[src/rtl/pwm_out_gen.sv]
// pwm_out_gen: NUM_CH-channel PWM driver plus the per-period tick that paces the LED ramps.
// Ports: clk, rst (async active-low), en, duty[NUM_CH*DUTY_W], pwm_out[NUM_CH], tick, period_start. Option: PWM_GAMMA_EN.
module pwm_out_gen #(
  parameter int NUM_CH   = 8,
  parameter int DUTY_W   = 5,
  parameter int PRESCALE = 4
) (
  input  logic                     clk,
  input  logic                     rst,
  input  logic                     en,
  input  logic [NUM_CH*DUTY_W-1:0] duty,
  output logic [NUM_CH-1:0]        pwm_out,
  output logic                     tick,
  output logic                     period_start
);

`ifdef PWM_GAMMA_EN
  localparam int STEP_W = 8;
  localparam int MAX    = 254;
`else
  localparam int STEP_W = DUTY_W;
  localparam int MAX    = (1 << DUTY_W) - 2;
`endif
  localparam int PRE_W = (PRESCALE > 1) ? $clog2(PRESCALE) : 1;

  logic [PRE_W-1:0]  pre_cnt;
  logic [STEP_W-1:0] step_cnt;
  logic [STEP_W-1:0] step_nxt;
  logic [STEP_W-1:0] duty_lat [NUM_CH];
  logic [STEP_W-1:0] lat_nxt  [NUM_CH];
  logic [NUM_CH-1:0] pwm_nxt;
  logic              step;
  logic              wrap;

  // Duty mapping applied as the value is latched, so the compare stays a plain magnitude compare.
  function automatic logic [STEP_W-1:0] map_duty(input logic [DUTY_W-1:0] d);
`ifdef PWM_GAMMA_EN
    logic [31:0] p;
    p = (32'(d) * 32'(d) * 32'd255) / 32'd961;
    return STEP_W'(p);
`else
    return d;
`endif
  endfunction

  // Next-state values are computed once and reused for pwm_out, so the
  // output lines up with the registered counters without extra latency.
  always_comb begin
    step = (pre_cnt == PRE_W'(PRESCALE - 1));
    wrap = step && (step_cnt == STEP_W'(MAX));
    step_nxt = step_cnt;
    if (!en)
      step_nxt = '0;
    else if (wrap)
      step_nxt = '0;
    else if (step)
      step_nxt = step_cnt + STEP_W'(1);
    pwm_nxt = '0;
    for (int i = 0; i < NUM_CH; i++) begin
      if (!en || wrap)
        lat_nxt[i] = map_duty(duty[i*DUTY_W +: DUTY_W]);
      else
        lat_nxt[i] = duty_lat[i];
      pwm_nxt[i] = en && (step_nxt < lat_nxt[i]);
    end
  end

  always_ff @(posedge clk or negedge rst) begin
    if (!rst) begin
      pre_cnt      <= '0;
      step_cnt     <= '0;
      pwm_out      <= '0;
      tick         <= 1'b0;
      period_start <= 1'b0;
      for (int i = 0; i < NUM_CH; i++)
        duty_lat[i] <= '0;
    end else begin
      if (!en || step)
        pre_cnt <= '0;
      else
        pre_cnt <= pre_cnt + PRE_W'(1);
      step_cnt     <= step_nxt;
      pwm_out      <= pwm_nxt;
      tick         <= en && wrap;
      period_start <= en && wrap;
      for (int i = 0; i < NUM_CH; i++)
        duty_lat[i] <= lat_nxt[i];
    end
  end

endmodule

[config.mk]
export PLATFORM = asap7
export DESIGN_NAME = pwm_out_gen
export DESIGN_NICKNAME = d
export VERILOG_FILES = /design/src/rtl/pwm_out_gen.sv
export SDC_FILE = /design/constraint.sdc
export NUM_CORES = 1
export LEC_CHECK = 0
export BUFFER_PORTS_ARGS = -buffer_cell BUFx2_ASAP7_75t_R
export CAP_MARGIN = 20
export CORE_ASPECT_RATIO = 0.6
export CORE_MARGIN = 1.5
export CORE_UTILIZATION = 58
export CORNER = WC
export DETAILED_ROUTE_END_ITERATION = 8
export PLACE_DENSITY = 0.82
export SETUP_SLACK_MARGIN = 2.0
export SLEW_MARGIN = 5
export SYNTH_ARGS = -nofsm -noshare
export SYNTH_HDL_FRONTEND = slang
export SYNTH_SLANG_ARGS = --single-unit
[constraint.sdc]
# times in ps, capacitances in fF
create_clock -name clk -period 665 [get_ports clk]
set_input_delay 66.5 -clock clk [delete_from_list [all_inputs] [get_ports clk]]
set_output_delay 66.5 -clock clk [all_outputs]
set_load 5 [all_outputs]
[Word-level counts from Yosys, hierarchy flattened]
Index checks and enable logic that the tools add are counted.
W data, S select, Z words.
Storage, ports and cells
  flip-flop bits (word level): 56
  input bits: 43
  output and inout bits: 10
  logic and storage cells: 49
Operators by class
  add/sub/neg operators: 2
  order comparisons: 8
  eq/ne operators: 2
  mux-type cells: 12
  reduce and logical (&&, ||, !) cells: 13
Operators by type and width (count)
  $mux W5: 11
  $lt A5 B5 Y1: 8
  $logic_and A1 B1 Y1: 10
  $add A5 B1 Y5 const B: 1
  $eq A5 B5 Y1 const B: 1
  $add A2 B1 Y2 const B: 1
  $eq A2 B2 Y1 const B: 1
  $logic_or A1 B1 Y1: 2
  $mux W2: 1
  $logic_not A1 Y1: 1

[Depth between registers and ports, before layout]
Gate-level depths: netlist of run 1.
  depth after elaboration: 6
  mapped depth: 10

[Worst setup path after synthesis of run 1]
No wires, ideal clock.
  path type: flip-flop to flip-flop
  start point: register step_cnt[1]
  end point: register pwm_out[2]
  setup time: 11.9 ps
  arrival: 481.1 ps
  path slack: 172.0 ps
  stages on the path, launching flop included: 8
  path buffers: 2
  period minus slack after synthesis: 493.0 ps
  path through: DFFASRHQNx1 OR4x1 OA31x2 BUFx12f BUFx6f OA211x2 AO222x2 OA21x2
On the way
  longest elaborated chain between the ends: 6
  elaborated cells between the ends (all ways): 10
RTL lines
  start, declared: line 27  | logic [STEP_W-1:0] step_cnt;
  start signal, assigned: line 82  | step_cnt <= step_nxt;
  $add A5 B1 Y5 or $eq A5 B5 Y1 (tied branches): line 57, 50
  $mux W5 or $logic_and A1 B1 Y1 (tied branches): line 56, 50
  $mux W5 or $logic_or A1 B1 Y1 (tied branches): line 54, 60
  $mux W5 (on tied branches): line 52, 60
  $lt A5 B5 Y1 (*): line 64  | pwm_nxt[i] = en && (step_nxt < lat_nxt[i]);
  $logic_and A1 B1 Y1 (*): line 64
  net pwm_nxt[2]: line 31  | logic [NUM_CH-1:0] pwm_nxt;
  end signal, assigned: line 83  | pwm_out <= pwm_nxt;
  end, declared: line 12  | output logic [NUM_CH-1:0] pwm_out,
The timed path passes the listed nets; every way through them passes the cells marked *.

[Worst setup path after layout of run 1]
  start point: register step_cnt[1]
  end point: register pwm_out[7]
The elaborated chain is that of the path after synthesis.

==> summary.txt, run 1 <==
STA
  – Min Tclk post-route: 585.1 ps
  – Fin worst setup slack: 79.89 ps
  – Final worst-path cycle share: 87.99%
  – Max Transition Viols Final: 0
  – RSZ-0062 raised after global routing: no
  – WHS: 8.285 ps
  – Slew headroom: 48.94%
  – Hold Vio Cnt, Final: 0
  – Setup Viol. Count Final: 0
  – Setup tns final: 0 ps
  – Layout Skew: 6.512 ps
  – Max Clk Rate: 1709 MHz
  – Slew @ Worst Pin: 163.4 ps

Logic synthesis
  – Synth area leader: DFFASRHQNx1
  – Asr flop ratio synth: 100.0%
  – Mean Syn Cell Area: 0.1546 µm²
  – Netlist cell types: 33
  – Register area share after synthesis: 45.93%
  – Top cell type's share of synthesized area: 45.93%
  – Synthesized cell area: 46.22 µm²
  – Syn Inst Count: 299
  – Primary FF master, synth: DFFASRHQNx1
  – Synth top area cells: DFFASRHQNx1 (46%), OA21x2 (8.2%), NAND2x1 (7.0%)
  – Synth warn: 1
  – Register bit total from synthesis: 56

Global routing
  – Gr busiest metal: M2
  – Vias in the first global route: 2777
  – Global-route wire length before repair: 1427 µm
  – M2 Resource Use GR: 20.83%
  – Largest net degree at the start of global routing: 37
  – Gr usage total: 7.711%
  – GRT Residual Overflow: 0
  – Routing usage on M3: 12.49%
  – M4 Use GR: 2.821%

Layout
  – Diodes inserted: 0
  – Commonest non-fill, non-tap cell in the layout: BUFx2
  – Core Util, Final: 67.49%
  – Share of post-route cells with drive strength above 1: 41.07%
  – Final #Nets: 434
  – Most frequent cells in the layout: BUFx2 (58), DFFASRHQNx1 (56), TIEHIx1 (56)
  – P&R area growth vs syn: 13.37%

Critical path
  – WP data arrival: 671 ps
  – Crit-path max FO: 36
  – Required time worst endpoint: 750 ps
  – CP Class: flip-flop to flip-flop
  – CP Launch Type: flip-flop
  – CP Capture Type: flip-flop

Run
  – Max Cap Viol: 0

Floorplan
  – CORE AREA: 77.64 µm²
  – Row count: 25
  – Die Ht: 9.914 µm
  – Starting Density: 59.53%
  – Die width: 14.52 µm
  – Die area: 144.0 µm²
  – I/O pin count: 53

Power
  – Comb power frac: 23.8%
  – LEAKAGE: 435.7 nW
  – Maximum VDD drop: 0.9806 mV
  – Sequential share of power: 49.8%
  – Pwr dens: 2788 mW/mm²
  – Internal power: 98.36 µW
  – Switching power: 47.29 µW
  – Sw Ratio: 32.37%
  – Power Total: 146.1 µW
  – Clock share of power: 26.4%

Detailed routing
  – Vias per Instance: 7.554
  – Post-Route WL: 909 µm
  – Post-route ant nets: 0
  – Residual DRC count: 0
  – Initial detailed-routing violation count: 124
  – Detailed Routing Iterations Pass 1: 2
  – WL per Instance: 2.057 µm
  – DR vias: 3339

CTS
  – H-tree depth: 2
  – Post_cts resized: 0
  – Clk sinks: 56
  – CTS clk-pin slew, worst paths: 47 ps
  – CTS root buf: BUFx4
  – CTS max path bufs: 2
  – Clock latency on the worst-skew pair: 87 ps
  – CTS Buf Count: 5
  – CTS tree: done

Status
  – Status: finished, final reports clean

Worst hold path
  – Hold Crit Class: input pin to flip-flop

Place
  – Post-DP HPWL: 682.8 µm
  – Worst slack, placed: 94.82 ps
  – GPL Wtd Cong: 0.5767
  – Port bufs: 52
-- stage by stage --
| stage | cell area [µm²] | cells |
|---|---|---|
| finish | 52.40 | 442 |
| global route | 52.40 | 442 |
| CTS | 52.40 | 442 |
| detailed placement | 51.55 | 433 |
| global placement | 51.55 | 433 |
| floorplan | 48.62 | 354 |
-- sequential cells by signal, indices dropped and copies added, names as in the netlist --
name and flops:
pre_cnt 2, duty_lat 40, period_start 1, pwm_out 8, step_cnt 5
-- Yosys cell counts (2+ instances only) --
master	instances
AND2x2	12
AO21x1	8
AO222x2	6
AO22x1	10
AOI211x1	6
AOI21x1	6
AOI22x1	6
BUFx12f	2
BUFx2	21
BUFx3	2
BUFx4f	2
BUFx6f	3
DFFASRHQNx1	56
INVx1	23
INVx2	2
MAJx2	2
NAND2x1	37
NAND3x1	2
NOR2x1	7
NOR3x1	2
OA211x2	14
OA21x2	37
OA22x2	10
OA33x2	2
OAI21x1	3
OR2x2	4
OR3x1	2
OR4x1	6
XOR2x2	2
-- power groups by stage --
| stage | clock network (mW) | registers, mW | logic (mW) |
|---|---|---|---|
| after floorplan | 0 | 0.0741 | 0.0287 |
| after global placement | 0 | 0.0745 | 0.0339 |
| after detailed placement | 0 | 0.0746 | 0.0343 |
| after CTS | 0.0390 | 0.0728 | 0.0345 |
| after global routing | 0.0414 | 0.0732 | 0.0365 |
| final | 0.0385 | 0.0728 | 0.0347 |
-- cell families after synthesis --
kind of cell,count (synthesis),synth area share (%)
compound gates,109,29.02
xor+xnor,3,1.041
fa+ha+maj,2,0.5678
buf+inv,55,8.707
flops,56,45.93
other cells,1,0.09464
simple gates,73,14.64
-- final timing paths --
| path | startpoint | to | slack [ps] | depth (start not counted) |
|---|---|---|---|---|
| min reg2reg | duty_lat[20]$_DFF_PN0_ | duty_lat[20]$_DFF_PN0_ | 87 | 1 |
| min in group asynchronous | rst | duty_lat[24]$_DFF_PN0_ | 15 | 2 |
| max | step_cnt[1]$_DFF_PN0_ | pwm_out[7]$_DFF_PN0_ | 80 | 7 |
| max in group asynchronous | rst | duty_lat[25]$_DFF_PN0_ | 482 | 3 |
| max reg2reg | step_cnt[1]$_DFF_PN0_ | pwm_out[7]$_DFF_PN0_ | 80 | 7 |
| min | duty[17] | duty_lat[22]$_DFF_PN0_ | 8 | 2 |
-- worst max-delay path, cell delays in order, from the launching register on --
cell and delay [ps]:
DFFASRHQNx1 115, OR4x1 72, OA31x2 87, BUFx3 97, NAND2x1 33, OA211x2 65
AO222x2 64, OA21x2 38
-- area by class of cell --
type	instances	area (µm²)
fillers	424	25.24
flip-flops and latches	56	21.23
multi-input cells	187	20.92
repair buffers	60	4.447
tie cells	56	2.449
well taps	50	1.458
inverters	25	1.123
clock buffers	6	0.5832
clock inverters	2	0.1895
-- routing by layer --
layer  wire [µm]  part of all wire [%]
M7             0                     0
M6             0                     0
M5            29                   3.2
M4           143                    16
M3           365                    40
M2           370                    41
-- timing repair --
| item | CTS | global route |
|---|---|---|
| endpoints found under the setup margin | 0 | 0 |
| endpoints found under the hold margin | 32 | 0 |
| setup buffers | 0 | 0 |
| hold buffers | 1 | 0 |
(Power assumes the default switching activity.)
==> run 2, diff against run 1 <==
--- a/config.mk
+++ b/config.mk
@@ -5,10 +5,10 @@
 export SDC_FILE = /design/constraint.sdc
 export NUM_CORES = 1
 export LEC_CHECK = 0
+export ABC_AREA = 1
 export BUFFER_PORTS_ARGS = -buffer_cell BUFx2_ASAP7_75t_R
 export CAP_MARGIN = 20
 export CORE_ASPECT_RATIO = 0.6
-export CORE_MARGIN = 1.5
 export CORE_UTILIZATION = 58
 export CORNER = WC
 export DETAILED_ROUTE_END_ITERATION = 8
==> summary.txt, run 2 <==
Status
  – Status: finished, final reports clean

Global routing
  – Gr busiest metal: M2
  – M2 Resource Use GR: 22.64%
  – GRT Residual Overflow: 0
  – Routing usage on M3: 15.43%
  – Global-route wire length before repair: 1460 µm
  – Gr usage total: 8.792%
  – Vias in the first global route: 3060
  – Largest net degree at the start of global routing: 61
  – M4 Use GR: 3.157%

Power
  – Pwr dens: 2631 mW/mm²
  – Maximum VDD drop: 1.137 mV
  – Sequential share of power: 45.8%
  – Internal power: 98.95 µW
  – Switching power: 52.21 µW
  – Sw Ratio: 34.43%
  – Comb power frac: 26.7%
  – LEAKAGE: 495.8 nW
  – Clock share of power: 27.5%

Run
  – Max Cap Viol: 0

Detailed routing
  – WL per Instance: 1.707 µm
  – Vias per Instance: 6.337
  – Residual DRC count: 0
  – Post-Route WL: 898 µm
  – Detailed Routing Iterations Pass 1: 4
  – DR vias: 3333
  – Initial detailed-routing violation count: 106
  – Post-route ant nets: 0

CTS
  – CTS clk-pin slew, worst paths: 44 ps
  – CTS tree: done
  – CTS Buf Count: 5
  – CTS max path bufs: 2
  – CTS root buf: BUFx4
  – Post_cts resized: 0
  – H-tree depth: 2
  – Postcts setup bufs: 0
  – Clock latency on the worst-skew pair: 87 ps
  – Clk sinks: 56
  – Post-CTS Hold Fix Bufs: 1

Place
  – Worst slack, placed: 117.6 ps
  – Placed cell areas: 56.70 µm²
  – GPL Wtd Cong: 0.5547
  – Port bufs: 52
  – Post-DP HPWL: 690.4 µm

Worst hold path
  – Hold Crit Class: input pin to flip-flop
  – WHS Endpoint: duty_lat[35]$_DFF_PN0_
  – HP Start: duty[0]
  – Hold depth: 2

STA
  – Layout Skew: 6.591 ps
  – Slew headroom: 36.36%
  – Min Tclk post-route: 575.6 ps
  – Hold Vio Cnt, Final: 0
  – Final worst-path cycle share: 86.56%
  – RSZ-0062 raised after global routing: no
  – Max Clk Rate: 1737 MHz
  – WHS: 6.381 ps
  – Max Transition Viols Final: 0
  – Setup tns final: 0 ps
  – Fin worst setup slack: 89.39 ps
  – Setup Viol. Count Final: 0
  – Slew @ Worst Pin: 203.6 ps

Logic synthesis
  – Asr flop ratio synth: 100.0%
  – Register bit total from synthesis: 56
  – Primary FF master, synth: DFFASRHQNx1
  – Synth warn: 1
  – Syn Inst Count: 374
  – Netlist cell types: 20
  – Top cell type's share of synthesized area: 42.08%
  – Synth top area cells: DFFASRHQNx1 (42%), OAI21x1 (11%), NAND2x1 (11%)
  – Mean Syn Cell Area: 0.1349 µm²
  – Post-synthesis simple-gate area fraction: 28.87%
  – Post-synthesis adder-cell area fraction: 0%
  – Synthesized cell area: 50.45 µm²
  – Top cells by count, synth: NAND2x1 (64), NOR2x1 (57), DFFASRHQNx1 (56)
  – Main combinational cell family by area after synthesis: simple AND/OR/NAND/NOR gates
  – Post-synthesis xor/xnor area fraction: 0.3179%
  – Synth area leader: DFFASRHQNx1
  – Register area share after synthesis: 42.08%
  – Count leader, synth: NAND2x1
  – Complex-gate fraction of the synthesized area: 21.13%

Critical path
  – Crit-path max FO: 60
  – CP Class: flip-flop to flip-flop
  – Required time worst endpoint: 721 ps
  – Critical-path cell list: NOR2x2, NAND2x1, OAI21x1, BUFx6f, NAND2x1, NAND2x2, NOR2x1, NOR2x1, AOI21x1, AOI21x1
  – Worst R2R Setup Slack: 89 ps
  – CP Capture Type: flip-flop
  – FF-to-FF Start: pre_cnt[0]$_DFF_PN0_
  – CP Launch Type: flip-flop
  – CP max stage cell: DFFASRHQNx1
  – Slowest stage delay, CP: 136 ps
  – Critical R2R Capture: pwm_out[6]$_DFF_PN0_
  – Reg2reg path depth: 10
  – WP data arrival: 632 ps
  – Crit path from: pre_cnt[0]$_DFF_PN0_

Floorplan
  – Die Ht: 9.224 µm
  – CORE AREA: 84.16 µm²
  – I/O pin count: 53
  – Die area: 129.5 µm²
  – Starting Density: 59.94%
  – Die width: 14.04 µm
  – Row count: 26

Layout
  – FF/Latch Area: 21.23 µm²
  – Post-route design area: 57.63 µm²
  – P&R area growth vs syn: 14.25%
  – Final #Nets: 516
  – Share of post-route cells with drive strength above 1: 21.73%
  – Commonest non-fill, non-tap cell in the layout: NAND2x1
  – Core Util, Final: 68.49%
  – Area occupied by multi-input gates: 25.38 µm²
  – Max FFs per register: 40
  – Diodes inserted: 0
  – # fillers: 495
  – Top reg by flops: duty_lat
  – Most frequent cells in the layout: NAND2x1 (64), BUFx2 (59), NOR2x1 (57)
  – Top Registers: duty_lat (40), pwm_out (8), step_cnt (5)
==> run 2: changes by cell type after synthesis, sizes merged, moves of 12 or more <==
cell and change:
AOI21 +18, OA21 -34, NAND2 +30, OA211 -14
OAI21 +46, AND2 +12, NOR2 +51, AO21 +13
INV +12
==> run 2: layout make-up <==
class | instances | area share, %
flip-flops and latches | 56 | 36.83
tie cells | 56 | 4.250
well taps | 52 | 2.631
inverters | 37 | 2.859
repair buffers | 61 | 7.893
clock inverters | 1 | 0.1265
multi-input cells | 256 | 44.04
clock buffers | 7 | 1.366
==> run 2: power by group through the flow <==
| stage | Sequential [mW] | Combinational, mW | Clock, mW |
|---|---|---|---|
| 6_report | 0.0695 | 0.0405 | 0.0417 |
| 5_1_grt | 0.0698 | 0.0426 | 0.0441 |
| 4_1_cts | 0.0696 | 0.0405 | 0.0418 |
| 3_5_place_dp | 0.0714 | 0.0403 | 0 |
| 3_3_place_gp | 0.0713 | 0.0398 | 0 |
| 2_1_floorplan | 0.0711 | 0.0328 | 0 |
==> run 2: how the worst max path moves through the flow <==
stage                                 to  slack (ps)  depth (start not counted)
floorplan           pwm_out[1]$_DFF_PN0_         174                         10
global placement    pwm_out[0]$_DFF_PN0_         132                         10
detailed placement  pwm_out[5]$_DFF_PN0_         118                         10
CTS                 pwm_out[5]$_DFF_PN0_         116                         10
global route        pwm_out[7]$_DFF_PN0_          91                         10
finish              pwm_out[6]$_DFF_PN0_          89                         10
==> run 2: critical path, delay by kind of cell, from the launching register on <==
kind            cells  cell delay, ps
simple gates        6             216
compound gates      3              78
flops               1             136
buf+inv             1              70
==> run 2: stage by stage <==
stage                     total power, mW  cells
final                              0.1517    526
after global routing               0.1566    526
after CTS                          0.1518    526
after detailed placement           0.1116    517
after global placement             0.1110    517
after floorplan                    0.1039    429
==> run 2: routing by layer <==
layer,routed length (µm),share of wire [%]
M2,371,41
M3,395,44
M4,106,12
M5,24,2.7
M6,0,0
M7,0,0
==> run 2: logic make-up after synthesis <==
kind of cell | count (synthesis)
flops | 56
simple gates | 158
other cells | 1
xor+xnor | 1
compound gates | 97
buf+inv | 61
==> run 3, diff against run 2 <==
--- a/config.mk
+++ b/config.mk
@@ -9,10 +9,9 @@
 export BUFFER_PORTS_ARGS = -buffer_cell BUFx2_ASAP7_75t_R
 export CAP_MARGIN = 20
 export CORE_ASPECT_RATIO = 0.6
-export CORE_UTILIZATION = 58
+export CORE_UTILIZATION = 40
 export CORNER = WC
 export DETAILED_ROUTE_END_ITERATION = 8
-export PLACE_DENSITY = 0.82
 export SETUP_SLACK_MARGIN = 2.0
 export SLEW_MARGIN = 5
 export SYNTH_ARGS = -nofsm -noshare
==> summary.txt, run 3 (synthesis results as in run 2) <==
Power
  – LEAKAGE: 493.1 nW
  – Maximum VDD drop: 0.8933 mV
  – Pwr dens: 2614 mW/mm²

Status
  – Violated checks: hold timing
  – Status: finished with violations

STA
  – Setup tns final: 0 ps
  – Slew @ Worst Pin: 187.2 ps
  – Max Transition Viols Final: 0
  – Slew headroom: 41.49%
  – Layout Skew: 5.002 ps
  – Final worst-path cycle share: 84.02%
  – Min Tclk post-route: 558.7 ps
  – Hold Vio Cnt, Final: 3
  – Max Clk Rate: 1790 MHz
  – WHS: -0.6841 ps
  – RSZ-0062 raised after global routing: no
  – Setup Viol. Count Final: 0
  – Fin worst setup slack: 106.3 ps

Layout
  – Max FFs per register: 40
  – P&R area growth vs syn: 14.71%
  – Final #Nets: 516
  – # fillers: 659
  – Diodes inserted: 0
  – Commonest non-fill, non-tap cell in the layout: NAND2x1
  – Share of post-route cells with drive strength above 1: 21.73%
  – Top reg by flops: duty_lat
  – Top Registers: duty_lat (40), pwm_out (8), step_cnt (5)
  – Most frequent cells in the layout: NAND2x1 (64), BUFx2 (60), NOR2x1 (57)

Critical path
  – Required time worst endpoint: 726 ps
  – CP max stage cell: DFFASRHQNx1
  – Slowest stage delay, CP: 139 ps
  – Family with the most delay on the worst path: simple AND/OR/NAND/NOR gates
  – Crit-path max FO: 48
  – Crit path top cell by count: NOR2x1
  – Critical R2R Capture: pwm_out[3]$_DFF_PN0_
  – CP Class: flip-flop to flip-flop
  – FF-to-FF Start: pre_cnt[0]$_DFF_PN0_
  – CP Capture Type: flip-flop
  – Critical path depth: 10
  – CP Buf/Inv Count: 1
  – Crit path from: pre_cnt[0]$_DFF_PN0_
  – Reg2reg path depth: 10
  – WP data arrival: 619 ps
  – Critical-path cell list: NOR2x2, NAND2x1, OAI21x1, BUFx5, NAND2x1, OAI21x1, NOR2x1, NOR2x1, NOR2x1, AOI21x1
  – CP Launch Type: flip-flop
  – Worst R2R Setup Slack: 106 ps

Detailed routing
  – Residual DRC count: 0
  – Vias per Instance: 6.282
  – Post-Route WL: 973 µm
  – Post-route ant nets: 0
  – Initial detailed-routing violation count: 63
  – WL per Instance: 1.815 µm
  – Detailed Routing Iterations Pass 1: 3
  – DR vias: 3367

CTS
  – Post_cts resized: 0
  – Clk sinks: 56
  – CTS tree: done
  – Clock latency on the worst-skew pair: 85 ps
  – CTS Buf Count: 5
  – CTS root buf: BUFx4
  – Post-CTS Hold Fix Bufs: 0
  – CTS max path bufs: 2
  – CTS clk-pin slew, worst paths: 45 ps
  – H-tree depth: 2
  – Postcts setup bufs: 0

Place
  – GPL Wtd Cong: 0.5585
  – Post-DP HPWL: 735.8 µm
  – Port bufs: 52
  – Worst slack, placed: 112.3 ps

Global routing
  – Largest net degree at the start of global routing: 49
  – Vias in the first global route: 3156
  – Gr usage total: 7.130%
  – GRT Residual Overflow: 0
  – Global-route wire length before repair: 1576 µm

Floorplan
  – I/O pin count: 53
  – Die area: 176.5 µm²
  – CORE AREA: 121.1 µm²
  – Row count: 31
  – Starting Density: 41.65%
  – Die Ht: 10.70 µm
  – Die width: 16.50 µm

Worst hold path
  – Hold Crit Class: input pin to asynchronous set/reset pin

Run
  – Max Cap Viol: 0
-- run 3: metal layers --
layer	up-vias	wire (µm)	GRT usage (%)
M1	1307	-	-
M2	1873	453	19.01
M3	162	407	12.19
M6	0	0	0
M4	25	90	2.537
M7	-	0	0
M5	0	21	1.325
-- run 3: layout make-up --
type / instances / area, µm² / share of cell area [%]
Timing Repair Buffer: 61 / 4.520 / 7.811
Sequential cell: 56 / 21.23 / 36.68
Tie cell: 56 / 2.449 / 4.233
Clock buffer: 8 / 0.8311 / 1.436
Multi-Input combinational cell: 256 / 25.38 / 43.87
Tap cell: 62 / 1.808 / 3.124
Inverter: 37 / 1.648 / 2.847
-- run 3: stage by stage --
step	total power [mW]	hold WS [ps]	utilization, %	cell area [µm²]	instances
after CTS	0.1523	1.361	47.77	57.87	536
final	0.1513	-0.6841	47.77	57.87	536
after global placement	0.1115	82.44	47.09	57.04	528
after floorplan	0.1039	38.25	-	52.85	429
after detailed placement	0.1120	83.56	47.09	57.04	528
after global routing	0.1573	1.562	47.77	57.87	536
-- run 3: how the worst max path moves through the flow --
stage          slack [ps]                   end
6_report              106  pwm_out[3]$_DFF_PN0_
5_1_grt                79  pwm_out[3]$_DFF_PN0_
4_1_cts               106  pwm_out[3]$_DFF_PN0_
3_5_place_dp          112  pwm_out[3]$_DFF_PN0_
3_3_place_gp          123  pwm_out[3]$_DFF_PN0_
2_1_floorplan         174  pwm_out[1]$_DFF_PN0_
-- run 3: power breakdown --
group / internal (mW) / switching (mW)
Combinational: 0.0154 / 0.0247
Sequential: 0.0663 / 0.00312
Clock: 0.0169 / 0.0244
Total: 0.0986 / 0.0522
